--- src/rtl/trace_capture.sv ---
`default_nettype none
// ============================================================================
//  Module   : trace_capture
//  Purpose  : Single-shot trace buffer. A live packed control word is
//             registered onto q every cycle. After arm, trig captures the
//             word into entry 0, and each following cycle appends the word
//             until the buffer is full or stop is seen. Once DONE, the entries
//             are popped in order through a valid/ready readout port.
//  Config   : define TRACE_CHANGE_ONLY_EN to append a word during capture
//             only when it differs from the last entry written. The trigger
//             entry is always written.
//  Ports    : clk, reset (async, active-low)
//             input_a/b/c [FIELD_W], cin, rec[2], pc_en, reg_en : traced fields
//             arm, trig, stop                                   : capture control
//             rd_ready                                          : readout pop
//             q[W]     : registered live packed word
//             state[2] : IDLE=0 ARMED=1 CAPTURE=2 DONE=3
//             count[CW], full : buffer fill level
//             rd_valid, rd_data[W] : readout entry at the read pointer
//  Revision : 1.0  initial release
// ============================================================================
module trace_capture #(
  parameter  int FIELD_W = 4,
  parameter  int DEPTH   = 8,
  localparam int W       = 3*FIELD_W + 5,
  localparam int CW      = $clog2(DEPTH + 1)
) (
  input  logic               clk,
  input  logic               reset,
  input  logic [FIELD_W-1:0] input_a,
  input  logic [FIELD_W-1:0] input_b,
  input  logic [FIELD_W-1:0] input_c,
  input  logic               cin,
  input  logic [1:0]         rec,
  input  logic               pc_en,
  input  logic               reg_en,
  input  logic               arm,
  input  logic               trig,
  input  logic               stop,
  input  logic               rd_ready,
  output logic [W-1:0]       q,
  output logic [1:0]         state,
  output logic [CW-1:0]      count,
  output logic               full,
  output logic               rd_valid,
  output logic [W-1:0]       rd_data
);

  localparam int AW = $clog2(DEPTH);

  localparam logic [1:0] IDLE    = 2'd0;
  localparam logic [1:0] ARMED   = 2'd1;
  localparam logic [1:0] CAPTURE = 2'd2;
  localparam logic [1:0] DONE    = 2'd3;

  localparam logic [CW-1:0] DEPTH_C = CW'(DEPTH);
  localparam logic [CW-1:0] ONE_C   = CW'(1);

  logic [W-1:0]  pword;
  logic [1:0]    state_nxt;
  logic          wr_en;
  logic          pop;
  logic          change_ok;
  logic [CW-1:0] rd_ptr;
  logic [W-1:0]  mem [DEPTH];

  assign pword = {input_a, input_b, cin, input_c, rec, pc_en, reg_en};

`ifdef TRACE_CHANGE_ONLY_EN
  // Copy of the most recently written entry, so the comparison does not need
  // a second read port on the storage array.
  logic [W-1:0] last_wr;

  always_ff @(posedge clk or negedge reset) begin
    if (!reset) begin
      last_wr <= '0;
    end else if (wr_en) begin
      last_wr <= pword;
    end
  end

  assign change_ok = (pword != last_wr);
`else
  assign change_ok = 1'b1;
`endif

  // --------------------------------------------------------------------------
  // State register
  // --------------------------------------------------------------------------
  always_ff @(posedge clk or negedge reset) begin
    if (!reset) begin
      state <= IDLE;
    end else begin
      state <= state_nxt;
    end
  end

  // --------------------------------------------------------------------------
  // Write qualification. ARMED is only ever entered through arm, which clears
  // count, so the trigger write naturally lands in entry 0.
  // --------------------------------------------------------------------------
  always_comb begin
    wr_en = 1'b0;
    case (state)
      ARMED:   wr_en = trig && !arm;
      CAPTURE: wr_en = !arm && !stop && change_ok && (count < DEPTH_C);
      default: wr_en = 1'b0;
    endcase
  end

  // --------------------------------------------------------------------------
  // Next-state logic; arm overrides everything else in every state.
  // --------------------------------------------------------------------------
  always_comb begin
    state_nxt = state;
    if (arm) begin
      state_nxt = ARMED;
    end else begin
      case (state)
        ARMED: begin
          if (trig) state_nxt = CAPTURE;
        end
        CAPTURE: begin
          if (stop) begin
            state_nxt = DONE;
          end else if (wr_en && ((count + ONE_C) == DEPTH_C)) begin
            state_nxt = DONE;
          end
        end
        default: state_nxt = state;
      endcase
    end
  end

  // --------------------------------------------------------------------------
  // Outputs. rd_data is forced to zero when nothing is readable, so the
  // storage array never needs clearing on reset or arm.
  // --------------------------------------------------------------------------
  always_comb begin
    full     = (count == DEPTH_C);
    rd_valid = 1'b0;
    rd_data  = '0;
    if ((state == DONE) && (rd_ptr < count)) begin
      rd_valid = 1'b1;
      rd_data  = mem[rd_ptr[AW-1:0]];
    end
  end

  assign pop = rd_valid && rd_ready && !arm;

  // --------------------------------------------------------------------------
  // Live word, fill level and read pointer
  // --------------------------------------------------------------------------
  always_ff @(posedge clk or negedge reset) begin
    if (!reset) begin
      q      <= '0;
      count  <= '0;
      rd_ptr <= '0;
    end else begin
      q <= pword;
      if (arm) begin
        count  <= '0;
        rd_ptr <= '0;
      end else begin
        if (wr_en) count  <= count + ONE_C;
        if (pop)   rd_ptr <= rd_ptr + ONE_C;
      end
    end
  end

  // Trace storage: contents are meaningless until written, so no reset.
  always_ff @(posedge clk) begin
    if (wr_en) begin
      mem[count[AW-1:0]] <= pword;
    end
  end

endmodule
`default_nettype wire
--- config.mk ---
export PLATFORM = asap7
export DESIGN_NAME = trace_capture
export DESIGN_NICKNAME = d
export VERILOG_FILES = /design/src/rtl/trace_capture.sv
export SDC_FILE = /design/constraint.sdc
export NUM_CORES = 1
export LEC_CHECK = 0
export BUFFER_PORTS_ARGS = -buffer_cell BUFx4_ASAP7_75t_R
export CORE_MARGIN = 1
export CORE_UTILIZATION = 30
export CORNER = TC
export DETAILED_ROUTE_END_ITERATION = 7
export PLACE_DENSITY = 0.52
export SYNTH_ARGS = -nofsm -noshare
export SYNTH_HDL_FRONTEND = slang
export SYNTH_SLANG_ARGS = --single-unit
--- constraint.sdc ---
# times in ps, capacitances in fF
create_clock -name clk -period 1006 [get_ports clk]
set_input_delay 301.8 -clock clk [delete_from_list [all_inputs] [get_ports clk]]
set_output_delay 301.8 -clock clk [all_outputs]
set_load 5 [all_outputs]
==> reports/metrics.yaml, run 1 <==
run:
  maxCapViolCount: 0
critical_path:
  worstSetupStartpointType: "register"
  crit_type: "register to output pin"
  critPathRequiredTime_ps: 704
  cp.arrival_ps: 566
  crit_path_end_kind: "output pin"
  critical_path_peak_fanout: 20
cells_and_area:
  synthToLayoutAreaGrowth_pct: 11.4
  share_of_layout_cells_above_drive_strength_1: 0.276
  finish.instance_area_sq_um: 121
  num_antenna_cells: 0
  num-nets-final: 916
synth:
  synth.top_cell.area_share: 0.365
  synthTopCellsByArea: "DFFHQNx1_ASAP7_75t_R (37%), NAND2x1_ASAP7_75t_R (9.7%), DFFASRHQNx1_ASAP7_75t_R (9.4%)"
  prevailing_post_synth_register_cell: "DFFHQNx1_ASAP7_75t_R"
  synth_cells: 834
  synth_area_sq_um: 109
  yosysWarningCount: 1
  most_repeated_cell_in_the_gate_level_netlist_after_synthesis: "DFFHQNx1_ASAP7_75t_R"
  syn_area_per_cell_sq_um: 0.130
  synth_seq_area_share: 0.459
  post_synth_most_frequent_cells: "DFFHQNx1_ASAP7_75t_R (136), NAND2x1_ASAP7_75t_R (121), INVx1_ASAP7_75t_R (96)"
  ys_types: 33
  synth_async_sr_flop_share: 0.166
  synth.ff_latch_count: 163
  synth_top_area_cell: "DFFHQNx1_ASAP7_75t_R"
timing:
  tightestPinTransition_ps: 280
  fin_setup_tns_ps: 0
  slew-limit-headroom: 0.126
  final.setup_skew_ps: 5.64
  number_of_hold_slack_violations_in_the_final_timing_report: 0
  timing_max_transition_violations_final: 0
  setup_viol: 0
  period_share: 0.863
  rsz0062_at_grt: "false"
  period_minus_slack_ps: 868
  achievable-frequency_mhz: 1150
power_and_ir_drop:
  vdd.ir_drop.worst_uv: 1290
  power_density_normalized_to_cell_area_nw_per_um2: 4590
  power.static_leakage_nw: 108
global_routing:
  grt_overflow: 0
  first_global_vias: 6278
  largest_net_degree_at_the_start_of_global_routing: 136
  grt_pass1_wl_um: 3530
  grt_use_total: 0.0658
route:
  drt_iter0_drc: 189
  route.final.wire_length_um: 2360
  vias_per_cell: 6.74
  avgRoutedWirePerCell_um: 2.26
  antenna_violating_nets_post_route: 0
  via_count: 7046
  post-route-drc-count: 0
  drt_pre_antenna_iters: 6
floorplanning:
  ioPinCount: 65
  start_util: 0.303
  fp-row-count: 70
  fp.coreArea_sq_um: 358
  die_area_sq_um: 442
  die_w_um: 21.0
  die_h_um: 21.0
placed_design:
  post-dp-hpwl_um: 1410
  final_weighted_congestion_in_routability_driven_placement: 0.549
  place_area_sq_um: 115
  io_buffers: 64
clock_network:
  cts_setup_buffers: 0
  root_buffer: "BUFx4_ASAP7_75t_R"
  cts_max_path_buffers: 2
  worstSkewPairLatency_ps: 85
  clock_sink_count: 163
  tritoncts.num_buffers: 17
  post_cts.resized_instances: 0
  cts_hold_buf: 0
  cts-htree-levels: 4
  clkTransAtPathRegs_ps: 17
  cts_tree: "built"
status:
  outcome: "finished, final reports clean"
min_path:
  worst_hold_path_type: "register to register"
## cell families after synthesis
| kind of cell | Yosys count | share of synthesized area |
|---|---|---|
| xor+xnor | 3 | 0.00443 |
| buf+inv | 160 | 0.0957 |
| flops | 163 | 0.459 |
| other cells | 1 | 0.000403 |
| simple gates | 288 | 0.236 |
| compound gates | 219 | 0.204 |
## flip-flops by register name, summed over array words and instances (netlist names)
register and cells:
count 4, mem 136, q 17, rd_ptr 4
state 2
## final cells by class
cell class	instances	area, sq um
Inverter	99	4.42
Timing Repair Buffer	75	7.55
Clock inverter	11	1.30
Clock buffer	21	4.29
Tie cell	27	1.18
Sequential cell	163	49.9
Multi-Input combinational cell	510	48.3
Tap cell	140	4.08
Fill cell	1729	237
## path summary, 6_finish.rpt
path                       cells past startpoint                  start                     to  slack [ps]
hold / removal                                 2   mem[3][11]$_DFFE_PP_   mem[3][11]$_DFFE_PP_          66
hold reg to reg                                2   mem[3][11]$_DFFE_PP_   mem[3][11]$_DFFE_PP_          66
max in group asynchronous                      1                  reset         q[2]$_DFF_PN0_         747
setup / recovery                               6  rd_ptr[2]$_DFFE_PN0P_             rd_data[7]         138
setup reg to reg                               6  rd_ptr[2]$_DFFE_PN0P_  rd_ptr[2]$_DFFE_PN0P_         570
min in group asynchronous                      1                  reset        q[14]$_DFF_PN0_         229
## report_power, final
group	switching (mW)	internal [mW]	total [mW]
Combinational	0.0466	0.0661	0.113
Clock	0.0806	0.0948	0.175
Sequential	0.0252	0.241	0.267
## metal layers
layer	global-route usage	vias up	routed length, um
M1	-	2821	-
M2	0.158	3920	1050
M3	0.129	236	1120
M4	0.0186	69	130
M5	0.0161	0	59
M6	0	0	0
M7	0	-	0
## layout by cell type, fill, tap and decap left out, drive strengths merged, types with 2 or more instances in the layout
cell,synthesis,routed
OR4,3,3
DFFHQN,136,136
OR2,3,3
XNOR2,3,3
OA21,55,55
OA211,71,71
TIEHI,1,27
NOR3,2,2
AND3,24,24
NOR2,87,87
AND4,4,4
NAND2,121,121
AO21,90,90
INV,99,109
DFFASRHQN,27,27
BUF,61,96
OR3,36,36
AND2,5,5
## critical path: stages, from the launching register on
cell                     delay (ps)
DFFASRHQNx1_ASAP7_75t_R         138
INVx2_ASAP7_75t_R                83
OA211x2_ASAP7_75t_R              68
AO21x1_ASAP7_75t_R               31
NOR3x1_ASAP7_75t_R               71
AND3x1_ASAP7_75t_R               47
BUFx4_ASAP7_75t_R                31
## through the flow
stage / instances / power (mW) / setup slack, ps / utilization / hold WS, ps
floorplan: 860 / 0.368 / 423 / - / 63.6
global placement: 1014 / 0.386 / 240 / 0.322 / 65.7
detailed placement: 1014 / 0.385 / 225 / 0.322 / 65.2
CTS: 1046 / 0.559 / 133 / 0.338 / 65.8
global route: 1046 / 0.572 / 109 / 0.338 / 67.0
finish: 1046 / 0.555 / 138 / 0.338 / 65.5
Power figures use the tool's default switching activity.
==> inputs of run 2 (changes only) <==
Settings changed: CORE_UTILIZATION 30 to 45, PLACE_DENSITY 0.52 to 0.69.
==> run 2 against run 1 <==
The run now ends with max-slew violations unresolved. Fmax is 2.1% higher. First-iteration DRC count is 12% lower. Total power is 3.7% higher. Worst hold slack hardly changed. Count of clock-buffer cells in the layout is 8 higher. Global-route usage is 1.8 points higher. Cell count is 2.6% lower. Non-clock buffer count is 1 lower. Clock power is 11% higher.
==> reports/metrics.yaml, run 2 (synthesis results as in run 1) <==
route:
  m4_wirelength_um: 147
  drt_iter0_drc: 166
  via_count: 7071
  drt_pre_antenna_iters: 4
  m2_layer_wirelength_in_the_final_routing_um: 849
  antenna_violating_nets_post_route: 0
  route.final.wire_length_um: 2090
  post-route-drc-count: 0
  vias_per_cell: 6.94
  avgRoutedWirePerCell_um: 2.05
  m3_wirelength_um: 1030
timing:
  fin_setup_tns_ps: 0
  period_share: 0.845
  achievable-frequency_mhz: 1180
  tightestPinTransition_ps: 405
  setup_viol: 0
  final.setup_skew_ps: 5.69
  period_minus_slack_ps: 850
  number_of_hold_slack_violations_in_the_final_timing_report: 0
  timing_max_transition_violations_final: 105
  rsz0062_at_grt: "false"
  slew-limit-headroom: -0.266
power_and_ir_drop:
  power.clock.fraction: 0.339
  netSwitchingPower_mw: 0.144
  power_switching_share: 0.250
  power_density_normalized_to_cell_area_nw_per_um2: 4770
  pwr-share-comb: 0.196
  power.static_leakage_nw: 110
  p_seq_frac: 0.465
  vdd.ir_drop.worst_uv: 1390
  power.internal_mw: 0.431
cells_and_area:
  finalCoreUtilization: 0.506
  num-nets-final: 915
  multi_input_area_sq_um: 48.3
  finish.instance_area_sq_um: 121
  layout.filler_cells: 1250
  stdcell_count: 1019
  layout_common_cells: "DFFHQNx1_ASAP7_75t_R (136), NAND2x1_ASAP7_75t_R (121), INVx1_ASAP7_75t_R (96)"
  largest_reg_flops: 136
  final_common_cell: "DFFHQNx1_ASAP7_75t_R"
  synthToLayoutAreaGrowth_pct: 11.2
  share_of_layout_cells_above_drive_strength_1: 0.275
  num_antenna_cells: 0
  regArea_sq_um: 49.9
placed_design:
  place_area_sq_um: 115
  post-dp-hpwl_um: 1270
  final_weighted_congestion_in_routability_driven_placement: 0.531
  io_buffers: 64
  dp.cells: 987
clock_network:
  cts_hold_buf: 0
  cts_setup_buffers: 0
  root_buffer: "BUFx4_ASAP7_75t_R"
  clock_sink_count: 163
  tritoncts.num_buffers: 17
  clkTransAtPathRegs_ps: 16
  worstSkewPairLatency_ps: 85
  cts-htree-levels: 4
  cts_max_path_buffers: 2
  cts_tree: "built"
  post_cts.resized_instances: 0
min_path:
  hold_path.startpoint: "mem[3][2]$_DFFE_PP_"
  worst_hold_path_type: "register to register"
critical_path:
  timing.reg2reg.worst_path_depth: 6
  critical_path_peak_fanout: 20
  critPathRequiredTime_ps: 704
  worstSetupStartpointType: "register"
  crit_path_end_kind: "output pin"
  cp.arrival_ps: 548
  flop2flop_setup_slack_ps: 581
  cp-startpoint: "rd_ptr[2]$_DFFE_PN0P_"
  rr_startpoint: "rd_ptr[2]$_DFFE_PN0P_"
  crit_type: "register to output pin"
  critPathCapture: "rd_data[13]"
  worst_reg2reg_endpoint: "rd_ptr[2]$_DFFE_PN0P_"
global_routing:
  first_global_vias: 6185
  grt_pass1_wl_um: 3230
  grt_overflow: 0
  largest_net_degree_at_the_start_of_global_routing: 136
  grt_use_total: 0.0836
floorplanning:
  die_w_um: 17.5
  start_util: 0.455
  fp-row-count: 57
  die_h_um: 17.5
  die_area_sq_um: 308
  ioPinCount: 65
  fp.coreArea_sq_um: 239
run:
  maxCapViolCount: 0
status:
  failed_checks: "max-slew violations"
  outcome: "finished with violations"
[run 2: cell count changes in the layout (fill, tap and decap cells not counted), sizes merged]
cell,delta
CKINVDC,-1
INV,-7
BUF,+7
[run 2: worst min path at each step]
| stage | to | slack [ps] | cells after the start |
|---|---|---|---|
| finish | mem[3][2]$_DFFE_PP_ | 66 | 2 |
| global route | mem[7][11]$_DFFE_PP_ | 67 | 2 |
| CTS | mem[3][8]$_DFFE_PP_ | 66 | 2 |
| detailed placement | mem[3][5]$_DFFE_PP_ | 65 | 2 |
| global placement | mem[7][9]$_DFFE_PP_ | 66 | 2 |
| floorplan | mem[7][9]$_DFFE_PP_ | 64 | 2 |
[run 2: through the flow]
stage / worst slack [ps] / power [mW] / hold WS (ps)
after floorplan: 423 / 0.368 / 63.6
after global placement: 259 / 0.385 / 65.6
after detailed placement: 249 / 0.385 / 65.2
after CTS: 158 / 0.577 / 65.7
after global routing: 134 / 0.590 / 66.9
final: 156 / 0.575 / 65.5
[run 2: per-layer routing]
metal | part of all wire | track usage | up-vias
M1 | - | - | 2819
M2 | 0.41 | 0.196 | 3892
M3 | 0.49 | 0.170 | 296
M4 | 0.071 | 0.0212 | 64
M5 | 0.027 | 0.0208 | 0
M6 | 0 | 0 | 0
M7 | 0 | 0 | -
[run 2: power by group through the flow]
stage / Combinational [mW] / Sequential (mW) / Clock, mW
floorplan: 0.0970 / 0.271 / 0
global placement: 0.112 / 0.273 / 0
detailed placement: 0.112 / 0.273 / 0
CTS: 0.113 / 0.267 / 0.197
global route: 0.119 / 0.269 / 0.202
finish: 0.113 / 0.267 / 0.195
[run 2: layout make-up]
class	instances	area share
flip-flops and latches	163	0.413
tie cells	27	0.00978
repair buffers	74	0.0618
well taps	114	0.0275
multi-input cells	510	0.400
inverters	99	0.0366
clock buffers	29	0.0493
clock inverters	3	0.00181
[run 2: critical path, cell delays in order (launching register included)]
cell,delay (ps)
DFFASRHQNx1_ASAP7_75t_R,136
INVx2_ASAP7_75t_R,79
OA211x2_ASAP7_75t_R,66
AO21x1_ASAP7_75t_R,31
NOR3x1_ASAP7_75t_R,67
AND3x1_ASAP7_75t_R,45
BUFx4_ASAP7_75t_R,30
==> inputs of run 3 (changes only) <==
Settings changed: PLACE_DENSITY 0.69 to 0.71.
Clock period 1006 ps to 750 ps, I/O delays scaled along.
==> run 3 against run 2 <==
The run now ends clean. Cell count grew 0.20%. Via count shrank 0.71%. Register-to-register slack lost 220 ps. Clock power grew 33%. Critical endpoint is now rd_data[8].
==> reports/metrics.yaml, run 3 (synthesis results as in run 1) <==
cells_and_area:
  finalCoreUtilization: 0.507
  final_common_cell: "DFFHQNx1_ASAP7_75t_R"
  stdcell_count: 1021
  layout.filler_cells: 1238
  finish.instance_area_sq_um: 121
  regArea_sq_um: 49.9
  synthToLayoutAreaGrowth_pct: 11.2
  share_of_layout_cells_above_drive_strength_1: 0.277
  layout_common_cells: "DFFHQNx1_ASAP7_75t_R (136), NAND2x1_ASAP7_75t_R (121), INVx1_ASAP7_75t_R (96)"
  multi_input_area_sq_um: 48.3
  largest_reg_flops: 136
  num-nets-final: 917
  num_antenna_cells: 0
timing:
  tightestPinTransition_ps: 283
  number_of_hold_slack_violations_in_the_final_timing_report: 0
  setup_viol: 0
  period_share: 0.932
  rsz0062_at_grt: "false"
  final.setup_skew_ps: 5.02
  achievable-frequency_mhz: 1430
  period_minus_slack_ps: 699
  timing_max_transition_violations_final: 0
  slew-limit-headroom: 0.115
  timing.hold.ws_ps: 65.4
  fin_setup_tns_ps: 0
power_and_ir_drop:
  power.static_leakage_nw: 110
  vdd.ir_drop.worst_uv: 1820
  power_density_normalized_to_cell_area_nw_per_um2: 6360
clock_network:
  post_cts.resized_instances: 0
  clock_sink_count: 163
  root_buffer: "BUFx4_ASAP7_75t_R"
  clkTransAtPathRegs_ps: 17
  cts_setup_buffers: 0
  cts-htree-levels: 4
  cts_max_path_buffers: 2
  tritoncts.num_buffers: 17
  worstSkewPairLatency_ps: 84
  cts_hold_buf: 0
  cts_tree: "built"
route:
  via_count: 7021
  routed.top_layer: "M5"
  m3_wirelength_um: 1020
  m4_wirelength_um: 145
  post-route-drc-count: 0
  vias_per_cell: 6.88
  avgRoutedWirePerCell_um: 2.04
  m2_layer_wirelength_in_the_final_routing_um: 861
  drt_iter0_drc: 147
  antenna_violating_nets_post_route: 0
  route.final.wire_length_um: 2080
  drt_pre_antenna_iters: 6
floorplanning:
  fp-row-count: 57
  start_util: 0.455
  ioPinCount: 65
  die_area_sq_um: 308
  die_h_um: 17.5
  die_w_um: 17.5
  fp.coreArea_sq_um: 239
global_routing:
  grt_overflow: 0
  grt_pass1_wl_um: 3260
  largest_net_degree_at_the_start_of_global_routing: 136
  grt_use_total: 0.0838
  first_global_vias: 6340
placed_design:
  post-dp-hpwl_um: 1310
  dp.cells: 989
  place_area_sq_um: 115
  final_weighted_congestion_in_routability_driven_placement: 0.541
  io_buffers: 64
status:
  outcome: "finished, final reports clean"
critical_path:
  cp_slowest_cell: "NOR3x1_ASAP7_75t_R"
  worst_path_largest_cell_delay_ps: 71
  cp-startpoint: "rd_ptr[2]$_DFFE_PN0P_"
  crit_type: "register to output pin"
  worstSetupStartpointType: "register"
  critPathRequiredTime_ps: 525
  path_cells: "BUFx3 -> INVx2 -> OA211x2 -> AO21x1 -> NOR3x1 -> AND3x1 -> BUFx4"
  rr_startpoint: "state[1]$_DFFE_PN0P_"
  critPathTopFamily: "buffers and inverters"
  crit_path_end_kind: "output pin"
  flop2flop_setup_slack_ps: 359
  cp.arrival_ps: 474
  critical_path_peak_fanout: 20
  cp_num_buf_inv: 3
min_path:
  hold_path.startpoint: "mem[7][6]$_DFFE_PP_"
  worst_hold_path_type: "register to register"
run:
  maxCapViolCount: 0
==> run 3: path summary, 6_finish.rpt <==
check | endpoint | cells past startpoint
hold / removal | mem[7][6]$_DFFE_PP_ | 2
max in group asynchronous | q[6]$_DFF_PN0_ | 1
min in group asynchronous | q[15]$_DFF_PN0_ | 1
setup / recovery | rd_data[8] | 7
setup reg to reg | mem[2][11]$_DFFE_PP_ | 7
hold reg to reg | mem[7][6]$_DFFE_PP_ | 2
==> run 3: report_power, final <==
part           total, mW  internal, mW  switching (mW)
Clock              0.259         0.156           0.103
Sequential         0.358         0.324          0.0339
Combinational      0.151        0.0887          0.0622
==> run 3: worst min-delay path: cells and delay by family (launching register included) <==
family	cells	cell delay, ps
AND/OR/NAND/NOR	1	10
AO/OA/AOI/OAI	1	16
flip-flops	1	54
==> run 3: per-stage QoR <==
step	total power, mW	worst slack, ps
global route	0.788	32.7
detailed placement	0.516	141
CTS	0.770	49.8
global placement	0.516	148
finish	0.768	51.2
floorplan	0.493	244
==> run 3: cell type report <==
cell class	instances	share of cell area
Timing Repair Buffer	76	0.0632
Inverter	99	0.0366
Tie cell	27	0.00977
Tap cell	114	0.0275
Multi-Input combinational cell	510	0.400
Clock buffer	25	0.0448
Clock inverter	7	0.00555
Sequential cell	163	0.413
==> run 3: per-layer routing <==
layer,up-vias,global-route usage
M1,2823,-
M2,3839,0.198
M3,301,0.172
M4,58,0.0187
M5,0,0.0197
M6,0,0
M7,-,0
